==> src/rtl/avalon_pio_ext.sv <==
// Avalon-MM parallel I/O port: output/direction registers, synchronized inputs,
// masked edge capture and an edge- or level-sourced interrupt.
module avalon_pio_ext #(
  parameter int              WIDTH       = 32,
  parameter int              SYNC_STAGES = 2,
  parameter logic [WIDTH-1:0] RESET_OUT  = '0,
  parameter int              IRQ_MODE    = 0
) (
  input  logic             clk,
  input  logic             reset_n,
  input  logic [2:0]       address,
  input  logic             chipselect,
  input  logic             write_n,
  input  logic [31:0]      writedata,
  output logic [31:0]      readdata,
  input  logic [WIDTH-1:0] in_port,
  output logic [WIDTH-1:0] out_port,
  output logic [WIDTH-1:0] oe_port,
  output logic             irq
);

  localparam logic [2:0] ADDR_DATA   = 3'd0;
  localparam logic [2:0] ADDR_DIR    = 3'd1;
  localparam logic [2:0] ADDR_MASK   = 3'd2;
  localparam logic [2:0] ADDR_EDGE   = 3'd3;
  localparam logic [2:0] ADDR_OUTSET = 3'd4;
  localparam logic [2:0] ADDR_OUTCLR = 3'd5;
  localparam logic [2:0] ADDR_RISE   = 3'd6;
  localparam logic [2:0] ADDR_FALL   = 3'd7;

  // Last warm-up count before edge detection is enabled (SYNC_STAGES+1 cycles).
  localparam logic [2:0] WARM_LAST = 3'(SYNC_STAGES);

  typedef enum logic {
    WARM = 1'b0,
    RUN  = 1'b1
  } warm_state_e;

  logic [SYNC_STAGES-1:0][WIDTH-1:0] sync_p;
  logic [WIDTH-1:0] sync_in;
  logic [WIDTH-1:0] prev_in;

  logic [WIDTH-1:0] out_q;
  logic [WIDTH-1:0] dir_q;
  logic [WIDTH-1:0] mask_q;
  logic [WIDTH-1:0] cap_q;
  logic [WIDTH-1:0] rise_en_q;
  logic [WIDTH-1:0] fall_en_q;

  warm_state_e      state_q, state_d;
  logic [2:0]       warm_cnt_q, warm_cnt_d;
  logic             edge_en;

  logic             wr_en;
  logic [WIDTH-1:0] wd;
  logic [WIDTH-1:0] pin_val;
  logic [WIDTH-1:0] rise_hit;
  logic [WIDTH-1:0] fall_hit;
  logic [WIDTH-1:0] edge_hit;
  logic [WIDTH-1:0] cap_clr;
  logic [31:0]      rd_d;

  function automatic logic [31:0] zext(input logic [WIDTH-1:0] v);
    logic [31:0] r;
    r = '0;
    r[WIDTH-1:0] = v;
    return r;
  endfunction

  assign wr_en   = chipselect & ~write_n;
  assign wd      = writedata[WIDTH-1:0];
  assign sync_in = sync_p[SYNC_STAGES-1];
  assign pin_val = (dir_q & out_q) | (~dir_q & sync_in);

  // Input synchronizer stages and the one-cycle-delayed copy for edge compare
  always_ff @(posedge clk or negedge reset_n) begin
    if (!reset_n) begin
      sync_p  <= '0;
      prev_in <= '0;
    end else begin
      sync_p  <= {sync_p[SYNC_STAGES-2:0], in_port};
      prev_in <= sync_in;
    end
  end

  always_ff @(posedge clk or negedge reset_n) begin
    if (!reset_n) begin
      state_q    <= WARM;
      warm_cnt_q <= '0;
    end else begin
      state_q    <= state_d;
      warm_cnt_q <= warm_cnt_d;
    end
  end

  // The chain still holds reset zeros while it fills; ignore edges until flushed
  always_comb begin
    state_d    = state_q;
    warm_cnt_d = warm_cnt_q;
    edge_en    = 1'b0;
    case (state_q)
      WARM: begin
        warm_cnt_d = warm_cnt_q + 3'd1;
        if (warm_cnt_q == WARM_LAST) begin
          state_d = RUN;
        end
      end
      RUN: begin
        edge_en = 1'b1;
      end
      default: begin
        state_d = WARM;
      end
    endcase
  end

  assign rise_hit = sync_in & ~prev_in & rise_en_q & ~dir_q;
  assign fall_hit = ~sync_in & prev_in & fall_en_q & ~dir_q;
  assign edge_hit = edge_en ? (rise_hit | fall_hit) : '0;
  assign cap_clr  = (wr_en && address == ADDR_EDGE) ? wd : '0;

  // Register file; a new edge overrides a same-cycle write-1-to-clear
  always_ff @(posedge clk or negedge reset_n) begin
    if (!reset_n) begin
      out_q     <= RESET_OUT;
      dir_q     <= '0;
      mask_q    <= '0;
      cap_q     <= '0;
      rise_en_q <= '1;
      fall_en_q <= '1;
    end else begin
      if (wr_en) begin
        case (address)
          ADDR_DATA:   out_q     <= wd;
          ADDR_DIR:    dir_q     <= wd;
          ADDR_MASK:   mask_q    <= wd;
          ADDR_OUTSET: out_q     <= out_q | wd;
          ADDR_OUTCLR: out_q     <= out_q & ~wd;
          ADDR_RISE:   rise_en_q <= wd;
          ADDR_FALL:   fall_en_q <= wd;
          default:     ;
        endcase
      end
      cap_q <= (cap_q & ~cap_clr) | edge_hit;
    end
  end

  always_comb begin
    rd_d = '0;
    case (address)
      ADDR_DATA: rd_d = zext(pin_val);
      ADDR_DIR:  rd_d = zext(dir_q);
      ADDR_MASK: rd_d = zext(mask_q);
      ADDR_EDGE: rd_d = zext(cap_q);
      ADDR_RISE: rd_d = zext(rise_en_q);
      ADDR_FALL: rd_d = zext(fall_en_q);
      default:   rd_d = '0;
    endcase
  end

  always_ff @(posedge clk or negedge reset_n) begin
    if (!reset_n) begin
      readdata <= '0;
    end else begin
      readdata <= rd_d;
    end
  end

  assign out_port = out_q;
  assign oe_port  = dir_q;

  // Interrupt is a reduction of register outputs only
  generate
    if (IRQ_MODE == 0) begin : g_irq_edge
      assign irq = |(cap_q & mask_q);
    end else begin : g_irq_level
      assign irq = |(sync_in & ~dir_q & mask_q);
    end
  endgenerate

endmodule

==> config.mk <==
export PLATFORM = ihp-sg13g2
export DESIGN_NAME = avalon_pio_ext
export DESIGN_NICKNAME = d
export VERILOG_FILES = /design/src/rtl/avalon_pio_ext.sv
export SDC_FILE = /design/constraint.sdc
export NUM_CORES = 1
export LEC_CHECK = 0
export ABC_CLOCK_PERIOD_IN_PS = 1450
export CAP_MARGIN = 5
export CORE_MARGIN = 24
export CORE_UTILIZATION = 60
export CTS_CLUSTER_SIZE = 4
export DETAILED_ROUTE_END_ITERATION = 10
export DONT_BUFFER_PORTS = 1
export GPL_TIMING_DRIVEN = 1
export PLACE_DENSITY = 0.79
export RECOVER_POWER = 50
export SETUP_SLACK_MARGIN = 0.02
export SYNTH_ARGS = -nofsm -noshare
export SYNTH_HDL_FRONTEND = slang
export SYNTH_SLANG_ARGS = --single-unit
==> constraint.sdc <==
create_clock -name clk -period 1.45 [get_ports clk]
set_input_delay 0.0725 -clock clk [delete_from_list [all_inputs] [get_ports clk]]
set_output_delay 0.0725 -clock clk [all_outputs]
set_load 0.005 [all_outputs]
==> impl_metrics.tcl, run 1 <==
set metrics [dict create \
    worstPathMaxFanout 8 \
    final_nets 1526 \
    gp_congestion 0.507 \
    cts_root_buffer "buf_8" \
    postCtsResizedCells 0 \
    via_per_inst 7.36 \
    clk_pin_slew_ps 20 \
    post_synth.cell_area_avg_um2 19.3 \
    grtUsageTotal 0.119 \
    cts.sinks 324 \
    cpLargestDelayFamily "buffers and inverters" \
    yosysTopAreaCell "dfrbpq_1" \
    dieArea_um2 62700 \
    arrival_ps 1650 \
    fin_crit_ps 1370 \
    grt-ovfl-total 0 \
    ys_seq_elements 324 \
    clock_path_buffers 3 \
    cp_num_buf_inv 2 \
    drv_slew 0 \
    cp_slowest_cell "dlygate4sd3_1" \
    netlist_top_cells_area "dfrbpq_1 65%, o21ai_1 8.6%, mux2_1 4.8%, nor2_1 3.4%, nand2_1 2.7%" \
    drc 0 \
    wirelength_metal2_mm 29.9 \
    violations "negative hold slack, max-fanout violations" \
    outcome "complete, but fails checks" \
    dieHeight_um 250 \
    port-buffer-count 0 \
    synthToLayoutAreaGrowth_pct 25.9 \
    cap_violations 0 \
    timing.final.crit_share 0.947 \
    clk_latency_ps 420 \
    crit_path_cell_trace "dlygate4sd3_1, nor2_2, and2_1, nand2_2, buf_1, mux2_1" \
    vdd_drop_max_v 0.0155 \
    hold_viol_final 29 \
    diodes 0 \
    rr_worst_depth 4 \
    p_leak_nw 896 \
    syn-cell-area_um2 24600 \
    drive_gt1_frac 0.0879 \
    grt_pass1_vias 10300 \
    syn_inst 1275 \
    rows 52 \
    wl_metal4_mm 3.96 \
    die-width_um 250 \
    end_kind "register" \
    core_area_um2 39700 \
    grt_pass1_wl_mm 84.6 \
    holdWs_ps -137 \
    synth.top_cell.area_share 0.646 \
    ios 168 \
    r2r_setup_slack_ps 370 \
    reg2reg_to "cap_q[10]" \
    wl_metal3_mm 24.3 \
    drv_fanout 1 \
    ys_seq_area_frac 0.646 \
    wl_mm 58.1 \
    ant_nets 0 \
    taps 0 \
    tns_ps 0 \
    cts_tree "done" \
    r2r-start "state_q" \
    crit_required_ps 1730 \
    hold_class "in -> async" \
    worstMarginPinSlew_ps 756 \
    fmax_mhz 728 \
    num_vias 10800 \
    slew_headroom 0.698 \
    maxUsedRoutingLayer "Metal4" \
    yosysWarnings 1 \
    antenna_found_initial 0 \
    drtPass1Iterations 5 \
    numCtsBuffers 98 \
    dp_hpwl_mm 36.5 \
    setup_violations 0 \
    p_per_area_nw_per_um2 1000 \
    start_util 0.619 \
    grt_max_degree 300 \
    drt_iter0_markers 910 \
    start_kind "input port" \
    rsz0062_at_grt "false" \
    startpoint "address[1]" \
    htreeDepth 4 \
    crit_path_end "oe_port[11]" \
    cpPeakStageDelay_ps 460 \
    syn_nets 1346 \
    cts_setup_buffers 0 \
    wl_per_cell_um 39.6 \
    fin_skew_ps 24.0 \
    critPathKind "in -> reg" \
    worstSetupPathDepth 6 \
    ys_types 27 \
]
## cell usage in the layout, fill, tap and decap left out, types with 2 or more instances in the layout
master and instances:
dfrbpq_1 324, o21ai_1 233, nor2_1 114, buf_16 112, nand2_1 93, buf_1 86, dlygate4sd3_1 81, a21oi_1 73
inv_1 65, mux2_1 65, nand2b_1 46, a22oi_1 45, nor3_1 34, nand3_1 25, or2_1 25, nand4_1 17
buf_2 9, xnor2_1 4, nand3b_1 3, and3_1 2, nand2_2 2, buf_4 2
## where the power goes
part	internal, W	switching (W)
Sequential	0.0135	0.000906
Clock	0.0112	0.00391
Combinational	0.000749	0.000787
## cell usage after synthesis (all sizes together)
cell type and instances:
nand2 95, dfrbpq 324, nand4 17, nor2b 1
nand3b 3, inv 66, o21ai 233, nand2b 46
nor3 35, or2 25, a21oi 73, a21o 1
nand3 25, and2 1, nor2 115, a22oi 45
or4 1, xnor2 4, buf 98, and3 2
mux2 65
## repair_timing
action                                  in CTS  in global routing
hold endpoints to repair                   240                  6
endpoints found under the setup margin       0                  1
hold buffers                                75                  6
## layout make-up
cell class                 instances  area (µm²)
sequential                       324       15900
fill                            1304        8800
multi-input combinational        787        7530
clock buffer                     113        5100
timing repair buffer             178        2060
inverter                          66         361
## worst min-delay path by stage
stage,from,endpoint,slack [ps],depth (start not counted)
floorplan,in_port[0],sync_p[0],100,0
global placement,in_port[7],sync_p[7],100,0
detailed placement,in_port[24],sync_p[24],100,0
CTS,reset_n,rise_en_q[7],6,0
global route,in_port[18],sync_p[18],4,1
finish,reset_n,oe_port[1],-140,0
## routing by layer
layer	up-vias	track usage
Metal1	4988	-
Metal2	5258	0.310
Metal3	556	0.174
Metal4	0	0.00713
Metal5	-	0
## state kept, by name, summed over array words and instances (netlist names), 32 cells and up
register   cells
prev_in       32
oe_port       32
fall_en_q     32
cap_q         32
sync_p        32
out_port      32
sync_in       32
mask_q        32
rise_en_q     32
readdata      32
## cell families (layout without fill, tap and decap cells)
logic type	count (synthesis)	after routing	synth area share
AO/OA/AOI/OAI	352	352	0.133
multiplexers	65	65	0.0480
AND/OR/NAND/NOR	366	366	0.123
XOR/XNOR	4	4	0.00236
flip-flops	324	324	0.646
buffers and inverters	164	357	0.0476
## per-stage QoR
stage / total power [W] / setup WS, ps / utilization / cell area [µm²] / std cells
after detailed placement: 0.0157 / 166 / 0.616 / 24500 / 1268
after global placement: 0.0156 / 217 / 0.616 / 24500 / 1268
after floorplan: 0.0151 / 539 / - / 24600 / 1275
after CTS: 0.0309 / 81.3 / 0.775 / 30800 / 1456
final: 0.0311 / 76.3 / 0.779 / 30900 / 1468
after global routing: 0.0317 / 15.5 / 0.779 / 30900 / 1468
Note: power is estimated with default switching activity, not from simulation.
==> inputs of run 2 (changes only) <==
--- a/config.mk
+++ b/config.mk
@@ -13,7 +13,7 @@
 export DETAILED_ROUTE_END_ITERATION = 10
 export DONT_BUFFER_PORTS = 1
 export GPL_TIMING_DRIVEN = 1
-export PLACE_DENSITY = 0.79
+export PLACE_DENSITY_LB_ADDON = 0.25
 export RECOVER_POWER = 50
 export SETUP_SLACK_MARGIN = 0.02
 export SYNTH_ARGS = -nofsm -noshare
==> run 2 against run 1 <==
  * The flow still finishes with violations (negative hold slack, max-fanout violations)
  * Setup slack improved by 8.6 ps
  * Utilization shrank 0.16 points
  * Wire length fell by 0.70%
  * Power is 0.28% lower
  * Highest routed layer is now Metal5
==> impl_metrics.tcl, run 2 (synthesis gave the netlist of run 1 again) <==
set metrics [dict create \
    grt-ovfl-total 0 \
    finalCoreUtilization 0.777 \
    numCtsBuffers 98 \
    wl_per_cell_um 39.4 \
    vdd_drop_max_v 0.0168 \
    nFillCells 1343 \
    taps 0 \
    grt_pass1_wl_mm 85.0 \
    seq_area_um2 15900 \
    worstPathMaxFanout 3 \
    num_vias 10600 \
    timing.final.ws_setup_ps 84.9 \
    place_inst 1266 \
    dieArea_um2 62700 \
    start_kind "register" \
    gp_congestion 0.509 \
    arrival_ps 1290 \
    end_kind "output port" \
    holdWs_ps -159 \
    pwr-share-clk 0.486 \
    p_switching_w 0.00552 \
    clk_latency_ps 410 \
    grt_pass1_vias 10500 \
    via_per_inst 7.27 \
    timing.final.crit_share 0.941 \
    drt_iter0_markers 950 \
    power_frac_comb 0.049 \
    synthToLayoutAreaGrowth_pct 25.6 \
    hold_class "in -> async" \
    drtPass1Iterations 5 \
    drv_fanout 1 \
    outcome "complete, but fails checks" \
    multi_input_area_um2 7530 \
    p_leak_nw 893 \
    grtUsageTotal 0.120 \
    intPower_w 0.0254 \
    seqPwrFrac 0.465 \
    cts.sinks 324 \
    critPathKind "reg -> out" \
    drv_slew 0 \
    wl_mm 57.7 \
    antenna_found_initial 0 \
    layout_common_cells "320 x dfrbpq_1, 233 x o21ai_1, 114 x nor2_1, 112 x buf_16, 93 x nand2_1" \
    port-buffer-count 0 \
    ios 168 \
    tns_ps 0 \
    ant_nets 0 \
    fin_skew_ps 6.58 \
    grt_max_degree 304 \
    setup_violations 0 \
    final_nets 1521 \
    crit_required_ps 1380 \
    drive_gt1_frac 0.0943 \
    cts_root_buffer "buf_8" \
    htreeDepth 4 \
    hold_viol_final 238 \
    dp_slack_ps 236 \
    clock_path_buffers 3 \
    fin_cells 1463 \
    switching_share 0.178 \
    cap_violations 0 \
    dieHeight_um 250 \
    slew_headroom 0.746 \
    dp_hpwl_mm 36.2 \
    rsz0062_at_grt "true" \
    start_util 0.619 \
    fmax_mhz 733 \
    drc 0 \
    violations "negative hold slack, max-fanout violations" \
    clk_pin_slew_ps 20 \
    worstMarginPinSlew_ps 638 \
    core_area_um2 39700 \
    final_common_cell "dfrbpq_1" \
    p_per_area_nw_per_um2 1000 \
    rows 52 \
    diodes 0 \
    cts_tree "done" \
    die-width_um 250 \
    fin_crit_ps 1370 \
]
[run 2: power groups by stage]
stage | Sequential [W] | Clock (W) | Combinational (W)
floorplan | 0.0140 | 0 | 0.00104
global placement | 0.0144 | 0 | 0.00118
detailed placement | 0.0145 | 0 | 0.00122
CTS | 0.0144 | 0.0150 | 0.00147
global route | 0.0145 | 0.0154 | 0.00169
finish | 0.0144 | 0.0150 | 0.00153
[run 2: layer usage]
metal,wire length [µm],global-route usage,up-vias
Metal5,79,0,-
Metal4,4620,0.00824,13
Metal3,23900,0.175,607
Metal2,29100,0.312,5038
Metal1,-,-,4977
[run 2: stage by stage]
stage	area (µm²)	total power, W
after global routing	30900	0.0317
after detailed placement	24400	0.0157
after CTS	30800	0.0309
final	30900	0.0310
after global placement	24400	0.0156
after floorplan	24600	0.0151
[run 2: layout make-up]
| cell class | count | share of cell area |
|---|---|---|
| clock buffer | 113 | 0.165 |
| inverter | 66 | 0.0117 |
| multi-input combinational | 787 | 0.244 |
| sequential | 324 | 0.515 |
| timing repair buffer | 173 | 0.0643 |
[run 2: timing repair]
item / in CTS / in global routing
setup buffers: 0 / 4
gates resized for setup: 0 / 4
hold buffers: 74 / 2
endpoints found under the hold margin: 244 / 2
endpoints found under the setup margin: 1 / 1
pin swaps: 2 / 3
[run 2: worst paths after layout]
check | start | endpoint | slack (ps) | cells after the start
worst max-delay path | mask_q[22] | irq | 80 | 3
worst min-delay path | reset_n | fall_en_q[2] | -160 | 0
worst max register to register | state_q | cap_q[10] | 340 | 4
worst min register to register | sync_p[30] | sync_in[30] | 190 | 0
max in group asynchronous | reset_n | fall_en_q[25] | 630 | 3
min in group clk | address[0] | readdata[4] | 10 | 4
[run 2: worst max-delay path: stages, from the launching register on]
cell and delay (ps):
dfrbpq_2 190, a22oi_1 170, nand4_1 240, or4_1 290
==> inputs of run 3 (changes only) <==
--- a/config.mk
+++ b/config.mk
@@ -5,6 +5,7 @@
 export SDC_FILE = /design/constraint.sdc
 export NUM_CORES = 1
 export LEC_CHECK = 0
+export ABC_AREA = 1
 export ABC_CLOCK_PERIOD_IN_PS = 1450
 export CAP_MARGIN = 5
 export CORE_MARGIN = 24
==> run 3 against run 2 <==
  * The flow still finishes with violations (negative hold slack, max-fanout violations)
  * Sequential cell count unchanged
  * Die area increased by 4.8%
  * Design area increased by 4.9%
  * Register-to-register slack got worse by 60 ps
  * Clock skew increased by 11 ps
  * Combinational power increased by 15%
  * Critical path type is now in -> reg
  * Highest routed layer unchanged
==> impl_metrics.tcl, run 3 <==
set metrics [dict create \
    drt_iter0_markers 1033 \
    ys_types 23 \
    rsz0062_at_grt "true" \
    nFillCells 1619 \
    ys_seq_area_frac 0.610 \
    port-buffer-count 0 \
    syn_nets 1647 \
    diodes 0 \
    final_nets 1865 \
    wl_per_cell_um 33.8 \
    crit_top_cell "nor2_1" \
    rr_worst_depth 4 \
    grt_util_metal3 0.183 \
    die-width_um 256 \
    layout_common_cells "448 x nand2_1, 324 x dfrbpq_1, 216 x o21ai_1, 141 x nor2_1, 133 x inv_1" \
    setup_violations 0 \
    finalCoreUtilization 0.761 \
    vdd_drop_max_v 0.0308 \
    multi_input_area_um2 8470 \
    netlist_top_cells_area "dfrbpq_1 61%, nand2_1 13%, o21ai_1 7.5%, nor2_1 4.0%, inv_1 2.8%" \
    grtUsageTotal 0.121 \
    cp_slowest_cell "dlygate4sd3_1" \
    grtUsagemetal2 0.310 \
    drv_slew 0 \
    worstMarginPinSlew_ps 798 \
    timing.final.ws_setup_ps 78.1 \
    grt-ovfl-total 0 \
    grt_pass1_vias 11800 \
    violations "negative hold slack, max-fanout violations" \
    crit_required_ps 1730 \
    seq_area_um2 15900 \
    critPathKind "in -> reg" \
    via_per_inst 6.72 \
    fin_cells 1807 \
    num_vias 12100 \
    drive_gt1_frac 0.0791 \
    dieHeight_um 256 \
    drtPass1Iterations 5 \
    drv_fanout 1 \
    p_leak_nw 954 \
    cp_num_buf_inv 4 \
    grt_max_degree 313 \
    top_usage_layer "Metal2" \
    ant_nets 0 \
    htreeDepth 4 \
    clk_pin_slew_ps 20 \
    final_common_cell "nand2_1" \
    yosysMostFrequentCell "nand2_1" \
    cap_violations 0 \
    cts.sinks 324 \
    cts_root_buffer "buf_8" \
    worstSetupPathDepth 9 \
    end_kind "register" \
    dieArea_um2 65700 \
    holdWs_ps -146 \
    yosys-top-cells-count "449 x nand2_1, 324 x dfrbpq_1, 216 x o21ai_1, 142 x nor2_1, 133 x inv_1" \
    crit_path_cell_trace "dlygate4sd3_1, inv_4, nor2_1, nand2_1, nor2_2, buf_2, buf_1, nor2_1, a21oi_1" \
    taps 0 \
    numCtsBuffers 98 \
    wl_mm 61.1 \
    post_synth.cell_area_avg_um2 16.5 \
    tns_ps 0 \
    cpLargestDelayFamily "buffers and inverters" \
    arrival_ps 1650 \
    synth.top_cell.area_share 0.610 \
    worstPathMaxFanout 8 \
    fin_skew_ps 17.4 \
    antenna_found_initial 0 \
    hold_class "in -> async" \
    yosysTopAreaCell "dfrbpq_1" \
    dp_slack_ps 186 \
    p_per_area_nw_per_um2 956 \
    ys_seq_elements 324 \
    synthToLayoutAreaGrowth_pct 24.3 \
    clk_latency_ps 420 \
    slew_headroom 0.682 \
    yosysWarnings 1 \
    start_util 0.612 \
    fin_crit_ps 1370 \
    hold_viol_final 62 \
    syn-cell-area_um2 26000 \
    r2r_setup_slack_ps 280 \
    start_kind "input port" \
    rows 54 \
    grt_use_metal4 0.00471 \
    ios 168 \
    grt_pass1_wl_mm 90.5 \
    outcome "complete, but fails checks" \
    drc 0 \
    fmax_mhz 729 \
    ys.flop_type "dfrbpq_1" \
    core_area_um2 42500 \
    syn_inst 1576 \
    dp_hpwl_mm 40.4 \
    place_inst 1608 \
    gp_congestion 0.524 \
    cpPeakStageDelay_ps 480 \
    timing.final.crit_share 0.946 \
    cts_tree "done" \
    clock_path_buffers 3 \
]
run 3: cell types whose count changed in the layout (fill, tap and decap cells not counted), sizes merged, moves of 32 or more:
cell	change
nand3	+49
nand2	+357
nor2	+33
inv	+74
mux2	-65
a22oi	-32
run 3: worst reg2reg max path: cells and delay by family, from the launching register on:
family | cells | stage delay (ps)
flops | 1 | 320
buf+inv | 2 | 510
simple gates | 2 | 220
run 3: path summary, 6_finish.rpt:
| check | endpoint | startpoint |
|---|---|---|
| hold / removal | sync_p[29] | reset_n |
| setup / recovery | rise_en_q[3] | address[1] |
| min in group clk | readdata[8] | address[2] |
| setup reg to reg | cap_q[14] | state_q |
| max in group asynchronous | prev_in[25] | reset_n |
| hold reg to reg | sync_in[29] | sync_p[29] |
run 3: power by group:
group | internal [W] | switching, W
logic | 0.000721 | 0.00104
clock network | 0.0112 | 0.00384
registers | 0.0134 | 0.000741
run 3: repair_timing:
action,CTS,global route
setup buffers,0,2
resized for setup,0,2
hold endpoints to repair,231,9
hold buffers,72,10
endpoints found under the setup margin,0,28
run 3: final cells by class:
type	instances	area share
sequential	324	0.490
clock buffer	113	0.158
inverter	140	0.0243
multi-input combinational	1044	0.262
timing repair buffer	186	0.0658
run 3: logic make-up (layout without fill, tap and decap cells):
family | after synthesis | after routing | share of synthesized area
and+or+nand+nor | 768 | 768 | 0.227
DFF | 324 | 324 | 0.610
buffers and inverters | 208 | 439 | 0.0655
xor gates and xnor gates | 2 | 2 | 0.00111
AOI/OAI and AO/OA | 274 | 274 | 0.0963
run 3: per-layer routing:
| metal | share of wire | routed length (µm) |
|---|---|---|
| Metal2 | 0.50 | 30800 |
| Metal3 | 0.43 | 26400 |
| Metal4 | 0.064 | 3940 |
| Metal5 | 0.00061 | 37 |
run 3: through the flow:
stage	area (µm²)	total power (W)
after floorplan	26000	0.0150
after global placement	25900	0.0156
after detailed placement	25900	0.0157
after CTS	32200	0.0309
after global routing	32400	0.0317
final	32400	0.0309
